### src/rtl/cic_integ_decim_pkg.sv
// rtl/cic_integ_decim_pkg.sv - shared constants and helpers for the CIC integrator/decimator
//
// Default widths for the integrator/decimator front end, plus the two small helpers
// the datapath needs: sign extension to the accumulator width and the ratio
// sanitiser that maps a programmed ratio of 0 onto 1.
package cic_pkg;

  localparam int DEF_DATA_WIDTH = 16;
  localparam int DEF_ACC_WIDTH  = 32;
  localparam int DEF_N_STAGES   = 3;
  localparam int DEF_R_WIDTH    = 4;

  // Widest value sext() can handle; callers size-cast down to their own width.
  localparam int SEXT_MAX = 64;

  // Sign-extend the low w bits of v across all SEXT_MAX bits. Done by shifting the
  // sign bit to the top and shifting back arithmetically, so any w is handled
  // without variable bit indexing.
  function automatic logic [SEXT_MAX-1:0] sext(input logic [SEXT_MAX-1:0] v, input int w);
    logic signed [SEXT_MAX-1:0] t;
    t = $signed(v << (SEXT_MAX - w));
    return $unsigned(t >>> (SEXT_MAX - w));
  endfunction

  // Ratios 0 and 1 both mean "one output per input".
  function automatic int ratio_sanitise(input int r);
    return (r < 1) ? 1 : r;
  endfunction

endpackage

### src/rtl/cic_integ_decim_if.sv
// rtl/cic_integ_decim_if.sv - sample/result bus between a driver and the integrator/decimator
//
// master : drives clear, in_valid, in, dec_ratio; observes out, out_valid
// slave  : the integrator/decimator itself
interface cic_integ_decim_if
  import cic_pkg::*;
#(
  parameter int DATA_WIDTH = DEF_DATA_WIDTH,
  parameter int ACC_WIDTH  = DEF_ACC_WIDTH,
  parameter int R_WIDTH    = DEF_R_WIDTH
);
  logic                  clear;
  logic                  in_valid;
  logic [DATA_WIDTH-1:0] in;
  logic [R_WIDTH-1:0]    dec_ratio;
  logic [ACC_WIDTH-1:0]  out;
  logic                  out_valid;

  modport master (
    output clear, in_valid, in, dec_ratio,
    input  out, out_valid
  );

  modport slave (
    input  clear, in_valid, in, dec_ratio,
    output out, out_valid
  );
endinterface

### src/rtl/cic_integ_decim_integrator.sv
// rtl/cic_integ_decim_integrator.sv - one registered wrap-around accumulator stage
//
// Ports:
//   clk, rst_n : clock, asynchronous active-low reset
//   en         : accumulate add_in this cycle
//   clear      : synchronous zero, wins over en
//   add_in     : addend (already at WIDTH bits, two's complement)
//   acc        : registered accumulator value
module cic_integrator
  import cic_pkg::*;
#(
  parameter int WIDTH = DEF_ACC_WIDTH
) (
  input  logic             clk,
  input  logic             rst_n,
  input  logic             en,
  input  logic             clear,
  input  logic [WIDTH-1:0] add_in,
  output logic [WIDTH-1:0] acc
);

  // Plain modular add: overflow wraps, which the downstream combs rely on.
  always_ff @(posedge clk or negedge rst_n) begin
    if (!rst_n) begin
      acc <= '0;
    end else if (clear) begin
      acc <= '0;
    end else if (en) begin
      acc <= acc + add_in;
    end
  end

endmodule

### src/rtl/cic_integ_decim.sv
// rtl/cic_integ_decim.sv - CIC integrator cascade with programmable decimation
//
// Runs N_STAGES integrators at the input rate and emits the last stage's value once
// per r_active accepted samples, with a one-cycle out_valid strobe for the combs.
// Ports:
//   clk, rst_n : clock, asynchronous active-low reset
//   bus        : slave side of cic_integ_decim_if (clear, in_valid, in, dec_ratio
//                in; out, out_valid back)
module cic_integ_decim
  import cic_pkg::*;
#(
  parameter int DATA_WIDTH = DEF_DATA_WIDTH,
  parameter int ACC_WIDTH  = DEF_ACC_WIDTH,
  parameter int N_STAGES   = DEF_N_STAGES,
  parameter int R_WIDTH    = DEF_R_WIDTH
) (
  input logic              clk,
  input logic              rst_n,
  cic_integ_decim_if.slave bus
);

  logic [ACC_WIDTH-1:0]                in_ext;
  logic [N_STAGES-1:0][ACC_WIDTH-1:0]  stage_add;
  logic [N_STAGES-1:0][ACC_WIDTH-1:0]  stage_acc;
  logic [ACC_WIDTH-1:0]                last_next;
  logic [R_WIDTH-1:0]                  cnt;
  logic [R_WIDTH-1:0]                  r_active;
  logic [R_WIDTH-1:0]                  ratio_next;
  logic                                tick;

  assign in_ext     = ACC_WIDTH'(sext(SEXT_MAX'(bus.in), DATA_WIDTH));
  assign ratio_next = R_WIDTH'(ratio_sanitise(32'(bus.dec_ratio)));

  // Each stage adds the pre-update value of the stage before it, which is what
  // gives the cascade its N_STAGES-1 sample impulse delay.
  for (genvar k = 0; k < N_STAGES; k++) begin : g_stage
    if (k == 0) begin : g_first
      assign stage_add[k] = in_ext;
    end else begin : g_rest
      assign stage_add[k] = stage_acc[k-1];
    end

    cic_integrator #(.WIDTH(ACC_WIDTH)) u_integ (
      .clk    (clk),
      .rst_n  (rst_n),
      .en     (bus.in_valid),
      .clear  (bus.clear),
      .add_in (stage_add[k]),
      .acc    (stage_acc[k])
    );
  end

  // Value the last stage will hold after this edge; the output register captures
  // it so out lines up with the sample that completed the frame.
  assign last_next = stage_acc[N_STAGES-1] + stage_add[N_STAGES-1];

  assign tick = bus.in_valid && !bus.clear && (cnt == r_active - 1'b1);

  // r_active only reloads at a frame boundary or clear, so a ratio change never
  // shortens the frame already in progress.
  always_ff @(posedge clk or negedge rst_n) begin
    if (!rst_n) begin
      cnt           <= '0;
      r_active      <= R_WIDTH'(1);
      bus.out       <= '0;
      bus.out_valid <= 1'b0;
    end else if (bus.clear) begin
      cnt           <= '0;
      r_active      <= ratio_next;
      bus.out_valid <= 1'b0;
    end else begin
      bus.out_valid <= tick;
      if (tick) begin
        cnt      <= '0;
        bus.out  <= last_next;
        r_active <= ratio_next;
      end else if (bus.in_valid) begin
        cnt <= cnt + 1'b1;
      end
    end
  end

endmodule

### src/flat_wrapper.sv
// flat-port wrapper written by rule: the top's interface ports become plain ports
module cic_integ_decim_flat import cic_pkg::*;
#(
  parameter int DATA_WIDTH = DEF_DATA_WIDTH,
  parameter int ACC_WIDTH  = DEF_ACC_WIDTH,
  parameter int N_STAGES   = DEF_N_STAGES,
  parameter int R_WIDTH    = DEF_R_WIDTH
)
  (clk, rst_n, bus_clear, bus_in_valid, bus_in, bus_dec_ratio, bus_out, bus_out_valid);
  cic_integ_decim_if #(.DATA_WIDTH(DATA_WIDTH), .ACC_WIDTH(ACC_WIDTH), .R_WIDTH(R_WIDTH)) bus_i ();
  input logic clk;
  input logic rst_n;
  input wire logic [$bits(bus_i.clear)-1:0] bus_clear;
  input wire logic [$bits(bus_i.in_valid)-1:0] bus_in_valid;
  input wire logic [$bits(bus_i.in)-1:0] bus_in;
  input wire logic [$bits(bus_i.dec_ratio)-1:0] bus_dec_ratio;
  output wire logic [$bits(bus_i.out)-1:0] bus_out;
  output wire logic [$bits(bus_i.out_valid)-1:0] bus_out_valid;
  assign bus_i.clear = bus_clear;
  assign bus_i.in_valid = bus_in_valid;
  assign bus_i.in = bus_in;
  assign bus_i.dec_ratio = bus_dec_ratio;
  assign bus_out = bus_i.out;
  assign bus_out_valid = bus_i.out_valid;
  cic_integ_decim #(.DATA_WIDTH(DATA_WIDTH), .ACC_WIDTH(ACC_WIDTH), .N_STAGES(N_STAGES), .R_WIDTH(R_WIDTH)) u_core (.clk(clk), .rst_n(rst_n), .bus(bus_i));
endmodule
### config.mk
export PLATFORM = ihp-sg13g2
export DESIGN_NAME = cic_integ_decim_flat
export DESIGN_NICKNAME = d
export VERILOG_FILES = /design/src/rtl/cic_integ_decim_pkg.sv /design/src/rtl/cic_integ_decim_if.sv /design/src/rtl/cic_integ_decim_integrator.sv /design/src/rtl/cic_integ_decim.sv /design/src/flat_wrapper.sv
export SDC_FILE = /design/constraint.sdc
export NUM_CORES = 1
export LEC_CHECK = 0
export BUFFER_PORTS_ARGS = -buffer_cell sg13g2_buf_2
export CAP_MARGIN = 25
export CORE_MARGIN = 20
export CORE_UTILIZATION = 30
export DETAILED_ROUTE_END_ITERATION = 6
export PLACE_DENSITY = 0.55
export RECOVER_POWER = 50
export SKIP_LAST_GASP = 1
export SYNTH_ARGS = -nofsm -noshare
export SYNTH_HDL_FRONTEND = slang
export SYNTH_SLANG_ARGS = --single-unit
### constraint.sdc
create_clock -name clk -period 2.7 [get_ports clk]
set_input_delay 0.27 -clock clk [delete_from_list [all_inputs] [get_ports clk]]
set_output_delay 0.27 -clock clk [all_outputs]
set_load 0.01 [all_outputs]
==> results of run 1 <==
cell usage after synthesis (2+ instances only):
master / n
a221oi_1: 19
and3_1: 14
nand4_1: 16
xnor2_1: 140
or3_1: 10
nor3_1: 42
a21oi_2: 7
a21oi_1: 84
buf_4: 10
nand2_1: 96
a21o_1: 18
a22oi_1: 18
and2_1: 24
buf_8: 14
nor4_1: 21
buf_2: 28
nor2b_1: 14
inv_1: 47
nand2b_1: 13
mux2_1: 42
nor2_2: 2
nand3_1: 41
nor4_2: 3
dfrbpq_1: 137
nor2_1: 209
buf_1: 77
and4_1: 2
o21ai_1: 77
or2_1: 35
or2_2: 2
nand3b_1: 11
xor2_1: 50
sequential cells by signal, summed over array words and instances (netlist names):
| name | flops |
|---|---|
| u_core.bus.out | 32 |
| u_core.bus.out_valid | 1 |
| u_core.cnt | 4 |
| u_core.g_stage.u_integ.acc | 96 |
| u_core.r_active | 4 |
cells by family after synthesis:
group           count (synthesis)
simple gates                  558
compound gates                223
xor+xnor                      190
buf+inv                       178
flops                         137
mux                            42
power breakdown:
| group | switching [uW] | total [uW] | internal (uW) |
|---|---|---|---|
| clock | 765 | 2530 | 1760 |
| sequential | 200 | 3350 | 3150 |
| combinational | 633 | 1160 | 529 |
| total | 1600 | 7040 | 5440 |
metrics by stage:
step	hold WS, ns	cell area, um^2
2_1_floorplan	0.3039	18870
3_3_place_gp	0.3001	18910
3_5_place_dp	0.2948	18910
4_1_cts	0.07357	20460
5_1_grt	0.07147	20410
6_report	0.1034	20410
cell usage in the layout (no fill, tap or decap), types with 19 or more instances in the layout:
| master | netlist | layout |
|---|---|---|
| nor2_1 | 209 | 209 |
| buf_1 | 77 | 143 |
| xnor2_1 | 140 | 140 |
| dfrbpq_1 | 137 | 137 |
| nand2_1 | 96 | 96 |
| a21oi_1 | 84 | 84 |
| o21ai_1 | 77 | 77 |
| inv_1 | 47 | 56 |
| xor2_1 | 50 | 50 |
| mux2_1 | 42 | 42 |
| nor3_1 | 42 | 42 |
| nand3_1 | 41 | 41 |
| or2_1 | 35 | 35 |
| buf_8 | 14 | 33 |
| buf_2 | 28 | 33 |
| and2_1 | 24 | 24 |
| nor4_1 | 21 | 21 |
| a221oi_1 | 19 | 19 |
layer usage:
metal | routed length, um | share of wire | GRT usage | up-vias
Metal3 | 14990 | 0.43 | 0.08478 | 93
Metal1 | - | - | - | 4712
Metal5 | 3 | 0.000087 | 0 | -
Metal2 | 19160 | 0.55 | 0.1362 | 3886
Metal4 | 489 | 0.014 | 0.0001521 | 2
final timing paths:
path | start | endpoint | slack [ns]
hold reg to reg | u_core.bus.out[0] | u_core.bus.out[0] | 0.30
setup / recovery | u_core.g_stage[1].u_integ.acc[0] | u_core.bus.out[19] | 0.24
hold / removal | bus_dec_ratio[3] | u_core.r_active[3] | 0.10
max in group asynchronous | rst_n | u_core.bus.out[3] | 1.64
setup reg to reg | u_core.g_stage[1].u_integ.acc[0] | u_core.bus.out[19] | 0.24
min in group asynchronous | rst_n | u_core.g_stage[2].u_integ.acc[22] | 0.29
cell type report:
cell class	count	area share
Inverter	47	0.01253
Timing Repair Buffer	176	0.06551
Clock inverter	9	0.002400
Clock buffer	49	0.07368
Multi-Input combinational cell	1013	0.5171
Sequential cell	137	0.3288
==> results.json, run 1 <==
{
  "clk_latency_ns": 0.37,
  "syn_area_per_cell_um2": 14.21,
  "num_antenna_cells": 0,
  "antenna_found_initial": 0,
  "vias_per_cell": 6.075,
  "maxSlewViolCount": 0,
  "drc": 0,
  "ir_worst_vdd_uv": 8581,
  "period_share": 0.9099,
  "startpoint_type": "flip-flop",
  "die_area_um2": 84570,
  "grt_pass1_wl_um": 55580,
  "ant_nets": 0,
  "fmax_mhz": 407.0,
  "synthToLayoutAreaGrowth_pct": 8.172,
  "synth_flop_cell": "dfrbpq_1",
  "vias": 8693,
  "critical_path_buf_inv_count": 0,
  "grt_max_degree": 17,
  "yosysTopAreaCell": "dfrbpq_1",
  "regArea_um2": 6711,
  "initial_core_util": 0.3065,
  "criticalPathCategory": "flip-flop to flip-flop",
  "path_cells": "nand2_2, a21oi_1, a221oi_1, nor4_2, or3_1, a21o_1, a21oi_1, o21ai_1, a221oi_1, nor4_1, xnor2_1, xnor2_1, mux2_1",
  "final_cells": 1431,
  "hold_buffers": 0,
  "clock-sinks": 137,
  "taps": 0,
  "netlist_area_um2": 18870,
  "skew_ns": 0.006442,
  "core_um2": 61560,
  "fin_ws_ns": 0.2432,
  "die_w_um": 290.8,
  "hpwl_um": 26950,
  "grt_pass1_vias": 8824,
  "synth.top_cells.by_area": "dfrbpq_1, xnor2_1, nor2_1",
  "violations": "fanout limit",
  "outcome": "finished, violations left",
  "cts_buffers": 49,
  "cts-root-buf": "buf_8",
  "pwr_density_cell_nw_per_um2": 344.9,
  "crit_path_end_kind": "flip-flop",
  "grtUsageTotal": 0.05395,
  "synthMuxAreaShare": 0.04038,
  "crit_cells": 13,
  "finalHoldViolCount": 0,
  "synth_comb_area_leader": "simple AND/OR/NAND/NOR gates",
  "syn_nets": 1352,
  "rows": 65,
  "path_clk_slew_ns": 0.03,
  "tightest_slew_ns": 0.3587,
  "synth_cell_type_count": 37,
  "min_path_cells": 2,
  "yosys_warnings": 1,
  "first_pass_iters": 4,
  "fin_nets": 1448,
  "dieHeight_um": 290.8,
  "finalSetupViolations": 0,
  "p_total_uw": 7041,
  "wl_um": 34640,
  "crit_family": "compound AO/OA/AOI/OAI gates",
  "placedCellCount": 1373,
  "nFillCells": 4098,
  "cts_buffer_depth": 3,
  "drv_cap": 0,
  "leakage_uw": 2.656,
  "cts_setup_buffers": 0,
  "drtIter0Drc": 347,
  "synth_compound_area_frac": 0.1199,
  "tns_ns": 0,
  "portBuffers": 56,
  "min_period_ns": 2.457,
  "arrival_ns": 2.71,
  "drive_gt1_frac": 0.06918,
  "fin_util": 0.3316,
  "max_slew_margin": 0.8569,
  "cts_tree": "done",
  "rr_worst_depth": 13,
  "drv_fanout": 1,
  "synth-seq-cells": 137,
  "cp_slowest_cell": "dfrbpq_1",
  "yosysSeqAreaShare": 0.3557,
  "synth.top_cell.area_share": 0.3557,
  "cp_max_fo": 7,
  "overflow": 0,
  "wl_per_cell_um": 24.20,
  "htree_levels": 5,
  "rsz0062_at_grt": "no",
  "gp_congestion": 0.4651,
  "multi_input_area_um2": 10560,
  "cts_resized": 0,
  "hp-class": "primary input to flip-flop",
  "cp.required_ns": 2.95,
  "syn_inst": 1328,
  "pre_cts_slack_ns": 0.2197,
  "io_pins": 57,
  "synth_simple_gate_area_frac": 0.2530,
  "cpPeakStageDelay_ns": 0.26,
  "synth-xor-area-share": 0.1461
}
Power figures use the tool's default switching activity.
==> run 2, diff against run 1 <==
==> constraint.sdc (replaced) <==
create_clock -name clk -period 3.1 [get_ports clk]
set_input_delay 0.31 -clock clk [delete_from_list [all_inputs] [get_ports clk]]
set_output_delay 0.31 -clock clk [all_outputs]
set_load 0.01 [all_outputs]
==> results.json, run 2 (synthesis results as in run 1) <==
{
  "synthToLayoutAreaGrowth_pct": 7.922,
  "cp_max_fo": 6,
  "startpoint_type": "flip-flop",
  "r2r-start": "u_core.g_stage[1].u_integ.acc[2]",
  "taps": 0,
  "final_cell_mix": "nor2_1, xnor2_1, dfrbpq_1",
  "vias": 8737,
  "die_area_um2": 84570,
  "tns_ns": 0,
  "rr_worst_depth": 14,
  "vias_per_cell": 6.140,
  "regMostFlops": "u_core.g_stage.u_integ.acc",
  "largestRegisters": "u_core.g_stage.u_integ.acc: 96 flops, u_core.bus.out: 32 flops",
  "min_period_ns": 2.719,
  "crit_path_end_kind": "flip-flop",
  "outcome": "finished, violations left",
  "drv_cap": 0,
  "grt_pass1_wl_um": 55000,
  "grt_pass1_vias": 8841,
  "io_pins": 57,
  "drtIter0Drc": 377,
  "antenna_found_initial": 0,
  "whs_endpoint": "u_core.g_stage[2].u_integ.acc[25]",
  "wl_per_cell_um": 23.88,
  "hpwl_um": 26560,
  "postLayoutCellArea_um2": 20370,
  "maxSlewViolCount": 0,
  "nFillCells": 4088,
  "rows": 65,
  "comb_power_share": 0.166,
  "fin_nets": 1440,
  "r2r_slack_ns": 0.38,
  "grtUsageTotal": 0.05308,
  "dpl_cell_area_um2": 18840,
  "hp-class": "primary input to flip-flop",
  "dieHeight_um": 290.8,
  "period_share": 0.8771,
  "initial_core_util": 0.3065,
  "p_sw_uw": 1379,
  "cts_setup_buffers": 0,
  "overflow": 0,
  "num_antenna_cells": 0,
  "min_path_cells": 2,
  "first_pass_iters": 4,
  "tightest_slew_ns": 0.4284,
  "seqPwrFrac": 0.476,
  "regArea_um2": 6711,
  "finalSetupViolations": 0,
  "fin_ws_ns": 0.3811,
  "drv_fanout": 1,
  "cts_resized": 0,
  "gp_congestion": 0.4656,
  "worstReg2RegEnd": "u_core.g_stage[1].u_integ.acc[29]",
  "drive_gt1_frac": 0.07379,
  "cts_buffers": 49,
  "finalHoldViolCount": 0,
  "final_common_cell": "nor2_1",
  "pwr_density_cell_nw_per_um2": 300.7,
  "p_sw_frac": 0.2252,
  "grt_max_degree": 17,
  "clk_latency_ns": 0.38,
  "fmax_mhz": 367.8,
  "pre_cts_slack_ns": 0.3749,
  "ant_nets": 0,
  "multi_input_area_um2": 10560,
  "path_clk_slew_ns": 0.03,
  "wl_um": 33980,
  "clkPwrFrac": 0.358,
  "cp.required_ns": 3.35,
  "hold_buffers": 0,
  "htree_levels": 5,
  "skew_ns": 0.009192,
  "cts_tree": "done",
  "cts-root-buf": "buf_8",
  "clock-sinks": 137,
  "drc": 0,
  "leakage_uw": 2.663,
  "arrival_ns": 2.97,
  "cts_buffer_depth": 3,
  "rsz0062_at_grt": "no",
  "largest_register_ffs": 96,
  "max_slew_margin": 0.8291,
  "ir_worst_vdd_uv": 8431,
  "die_w_um": 290.8,
  "min-delay-start": "bus_clear",
  "core_um2": 61560,
  "portBuffers": 56,
  "criticalPathCategory": "flip-flop to flip-flop",
  "violations": "fanout limit",
  "p_int_uw": 4743
}
==> run 2: cell count changes in the layout (fill, tap and decap cells not counted) <==
cell / before / now
buf_2: 33 / 39
buf_1: 143 / 129
==> run 2: layout make-up <==
class | instances | share of cell area
multi-input combinational | 1013 | 0.5183
sequential | 137 | 0.3295
clock buffer | 49 | 0.07385
timing repair buffer | 168 | 0.06334
inverter | 47 | 0.01256
clock inverter | 9 | 0.002405
==> run 2: power groups by stage <==
stage	sequential [uW]	combinational, uW	clock, uW
6_report	2920	1010	2190
4_1_cts	2920	1040	2220
2_1_floorplan	2840	889	0
3_5_place_dp	2940	1030	0
5_1_grt	2950	1140	2300
3_3_place_gp	2940	1020	0
==> run 2: worst max path at each step <==
stage	endpoint	slack (ns)	cells after the start	startpoint
after global placement	u_core.g_stage[1].u_integ.acc[29]	0.42	14	u_core.g_stage[1].u_integ.acc[2]
after global routing	u_core.g_stage[1].u_integ.acc[29]	0.02	14	u_core.g_stage[1].u_integ.acc[2]
after floorplan	u_core.g_stage[1].u_integ.acc[29]	1.02	16	u_core.g_stage[1].u_integ.acc[2]
final	u_core.g_stage[1].u_integ.acc[29]	0.38	14	u_core.g_stage[1].u_integ.acc[2]
after CTS	u_core.g_stage[1].u_integ.acc[29]	0.33	14	u_core.g_stage[1].u_integ.acc[2]
after detailed placement	u_core.g_stage[1].u_integ.acc[29]	0.37	14	u_core.g_stage[1].u_integ.acc[2]
==> run 2: through the flow <==
stage                     instances  hold slack, ns  utilization  power, uW
after floorplan                1328          0.3039            -       3731
after global placement         1365          0.2975       0.3061       3954
after detailed placement       1365          0.2940       0.3061       3969
after CTS                      1423          0.1102       0.3313       6175
after global routing           1423         0.09495       0.3308       6390
final                          1423          0.1304       0.3308       6125
==> run 2: routing by layer <==
layer / vias up / wire length [um] / GRT usage
Metal2: 3939 / 18680 / 0.1341
Metal3: 107 / 14820 / 0.08342
Metal5: - / 0 / 0
Metal1: 4691 / - / -
Metal4: 0 / 481 / 0
==> run 2: critical path: stages, from the launching register on <==
cell and delay (ns):
dfrbpq_1 0.22, buf_1 0.14, o21ai_1 0.11, a221oi_1 0.12, o21ai_1 0.13, nand3_1 0.26, a221oi_1 0.30, nor3_2 0.14
a221oi_1 0.36, nand2b_1 0.15, a21o_1 0.16, o21ai_1 0.16, mux2_1 0.20, xor2_1 0.10, nor2_1 0.05
==> run 3, diff against run 2 <==
--- a/config.mk
+++ b/config.mk
@@ -10,7 +10,6 @@
 export CORE_MARGIN = 20
 export CORE_UTILIZATION = 30
 export DETAILED_ROUTE_END_ITERATION = 6
-export PLACE_DENSITY = 0.55
 export RECOVER_POWER = 50
 export SKIP_LAST_GASP = 1
 export SYNTH_ARGS = -nofsm -noshare
==> results.json, run 3 (synthesis results as in run 1) <==
{
  "first_pass_iters": 4,
  "path_cells": "buf_1, o21ai_1, a221oi_1, o21ai_1, nand3_1, a221oi_1, nor3_2, a221oi_1, nand2b_1, a21o_1, o21ai_1, mux2_1, xor2_1, nor2_1",
  "drtIter0Drc": 413,
  "holdWs_ns": 0.1110,
  "hp-class": "primary input to flip-flop",
  "arrival_ns": 3.01,
  "clk_latency_ns": 0.38,
  "gp_congestion": 0.4711,
  "violations": "fanout limit",
  "taps": 0,
  "comb_power_share": 0.165,
  "p_sw_frac": 0.2277,
  "antenna_found_initial": 0,
  "startpoint_type": "flip-flop",
  "grt_max_degree": 17,
  "crit_path_end_kind": "flip-flop",
  "overflow": 0,
  "p_int_uw": 4732,
  "finalSetupViolations": 0,
  "cp_slowest_cell": "a221oi_1",
  "dr_wl_metal3_um": 14380,
  "grt_use_metal2": 0.1369,
  "p_sw_uw": 1396,
  "cp_max_fo": 6,
  "drv_cap": 0,
  "wl_um": 33900,
  "portBuffers": 56,
  "drv_fanout": 1,
  "die_area_um2": 84570,
  "wl_metal2_um": 18570,
  "finalHoldViolCount": 0,
  "cts_resized": 0,
  "skew_ns": 0.01070,
  "final_cell_mix": "nor2_1, xnor2_1, buf_1",
  "cts_tree": "done",
  "die_w_um": 290.8,
  "cts_buffer_depth": 3,
  "tightest_slew_ns": 0.4143,
  "min_period_ns": 2.763,
  "core_um2": 61560,
  "ir_worst_vdd_uv": 4675,
  "tns_ns": 0,
  "initial_core_util": 0.3065,
  "vias": 8902,
  "grt_pass1_wl_um": 55120,
  "largestRegisters": "u_core.g_stage.u_integ.acc: 96 flops, u_core.bus.out: 32 flops",
  "drc": 0,
  "max_slew_margin": 0.8348,
  "rsz0062_at_grt": "no",
  "fmax_mhz": 362.0,
  "seqPwrFrac": 0.476,
  "path_clk_slew_ns": 0.03,
  "num_antenna_cells": 0,
  "busiest_layer": "Metal2",
  "period_share": 0.8912,
  "largest_register_ffs": 96,
  "vias_per_cell": 6.278,
  "cts-root-buf": "buf_8",
  "hold_buffers": 0,
  "metal4WireLength_um": 946,
  "rows": 65,
  "dieHeight_um": 290.8,
  "hpwl_um": 26380,
  "wl_per_cell_um": 23.91,
  "regMostFlops": "u_core.g_stage.u_integ.acc",
  "grt_use_metal4": 0.0002029,
  "clock-sinks": 137,
  "outcome": "finished, violations left",
  "cts_setup_buffers": 0,
  "grtUsagemetal3": 0.08175,
  "cts_buffers": 49,
  "grt_pass1_vias": 8785,
  "p_total_uw": 6130,
  "leakage_uw": 2.668,
  "htree_levels": 5,
  "drive_gt1_frac": 0.06347,
  "synthToLayoutAreaGrowth_pct": 7.586,
  "grtUsageTotal": 0.05327,
  "fin_nets": 1435,
  "cpPeakStageDelay_ns": 0.36,
  "cp.required_ns": 3.35,
  "ant_nets": 0,
  "final_common_cell": "nor2_1",
  "maxSlewViolCount": 0,
  "pwr_density_cell_nw_per_um2": 301.9,
  "io_pins": 57,
  "clkPwrFrac": 0.359,
  "criticalPathCategory": "flip-flop to flip-flop"
}
-- run 3: changes by cell type in the layout (fill, tap and decap cells not counted) --
cell	previous run	this run
buf_2	39	24
buf_1	129	139
-- run 3: cell type report --
type	count	area (um^2)
Timing Repair Buffer	163	1227
Sequential cell	137	6711
Multi-Input combinational cell	1013	10560
Inverter	47	255.8
Clock inverter	9	48.99
Fill cell	4057	41260
Clock buffer	49	1504
-- run 3: per-stage QoR --
| stage | std cells | utilization | instance area [um^2] | setup slack, ns |
|---|---|---|---|---|
| 2_1_floorplan | 1328 | - | 18870 | 1.019 |
| 3_3_place_gp | 1360 | 0.3055 | 18810 | 0.4271 |
| 3_5_place_dp | 1360 | 0.3055 | 18810 | 0.4373 |
| 4_1_cts | 1418 | 0.3308 | 20360 | 0.3763 |
| 5_1_grt | 1418 | 0.3298 | 20300 | 0.1091 |
| 6_report | 1418 | 0.3298 | 20300 | 0.3372 |
-- run 3: worst paths after layout --
| path | endpoint | startpoint | depth (start not counted) | slack, ns |
|---|---|---|---|---|
| max | u_core.g_stage[1].u_integ.acc[29] | u_core.g_stage[1].u_integ.acc[2] | 14 | 0.34 |
| max in group asynchronous | u_core.g_stage[2].u_integ.acc[8] | rst_n | 4 | 2.03 |
| min | u_core.g_stage[2].u_integ.acc[25] | bus_clear | 2 | 0.11 |
| min reg2reg | u_core.bus.out[0] | u_core.bus.out[0] | 2 | 0.30 |
| min in group asynchronous | u_core.g_stage[2].u_integ.acc[20] | rst_n | 1 | 0.27 |
| max reg2reg | u_core.g_stage[1].u_integ.acc[29] | u_core.g_stage[1].u_integ.acc[2] | 14 | 0.34 |
-- run 3: layer usage --
metal	part of all wire	vias to the layer above
Metal4	0.028	2
Metal3	0.42	199
Metal5	0.000088	-
Metal2	0.55	4022
Metal1	-	4679
-- run 3: power groups by stage --
stage                     registers (uW)  logic [uW]  clock network [uW]
after detailed placement            2940        1030                   0
after global placement              2930        1010                   0
after CTS                           2920        1040                2230
after global routing                2950        1130                2310
after floorplan                     2840         889                   0
final                               2920        1010                2200
-- run 3: critical path, delay by kind of cell, from the launching register on --
kind            cells  cell delay [ns]
compound gates      7             1.34
xor+xnor            1             0.10
buf+inv             1             0.14
flops               1             0.22
mux                 1             0.21
simple gates        4             0.62
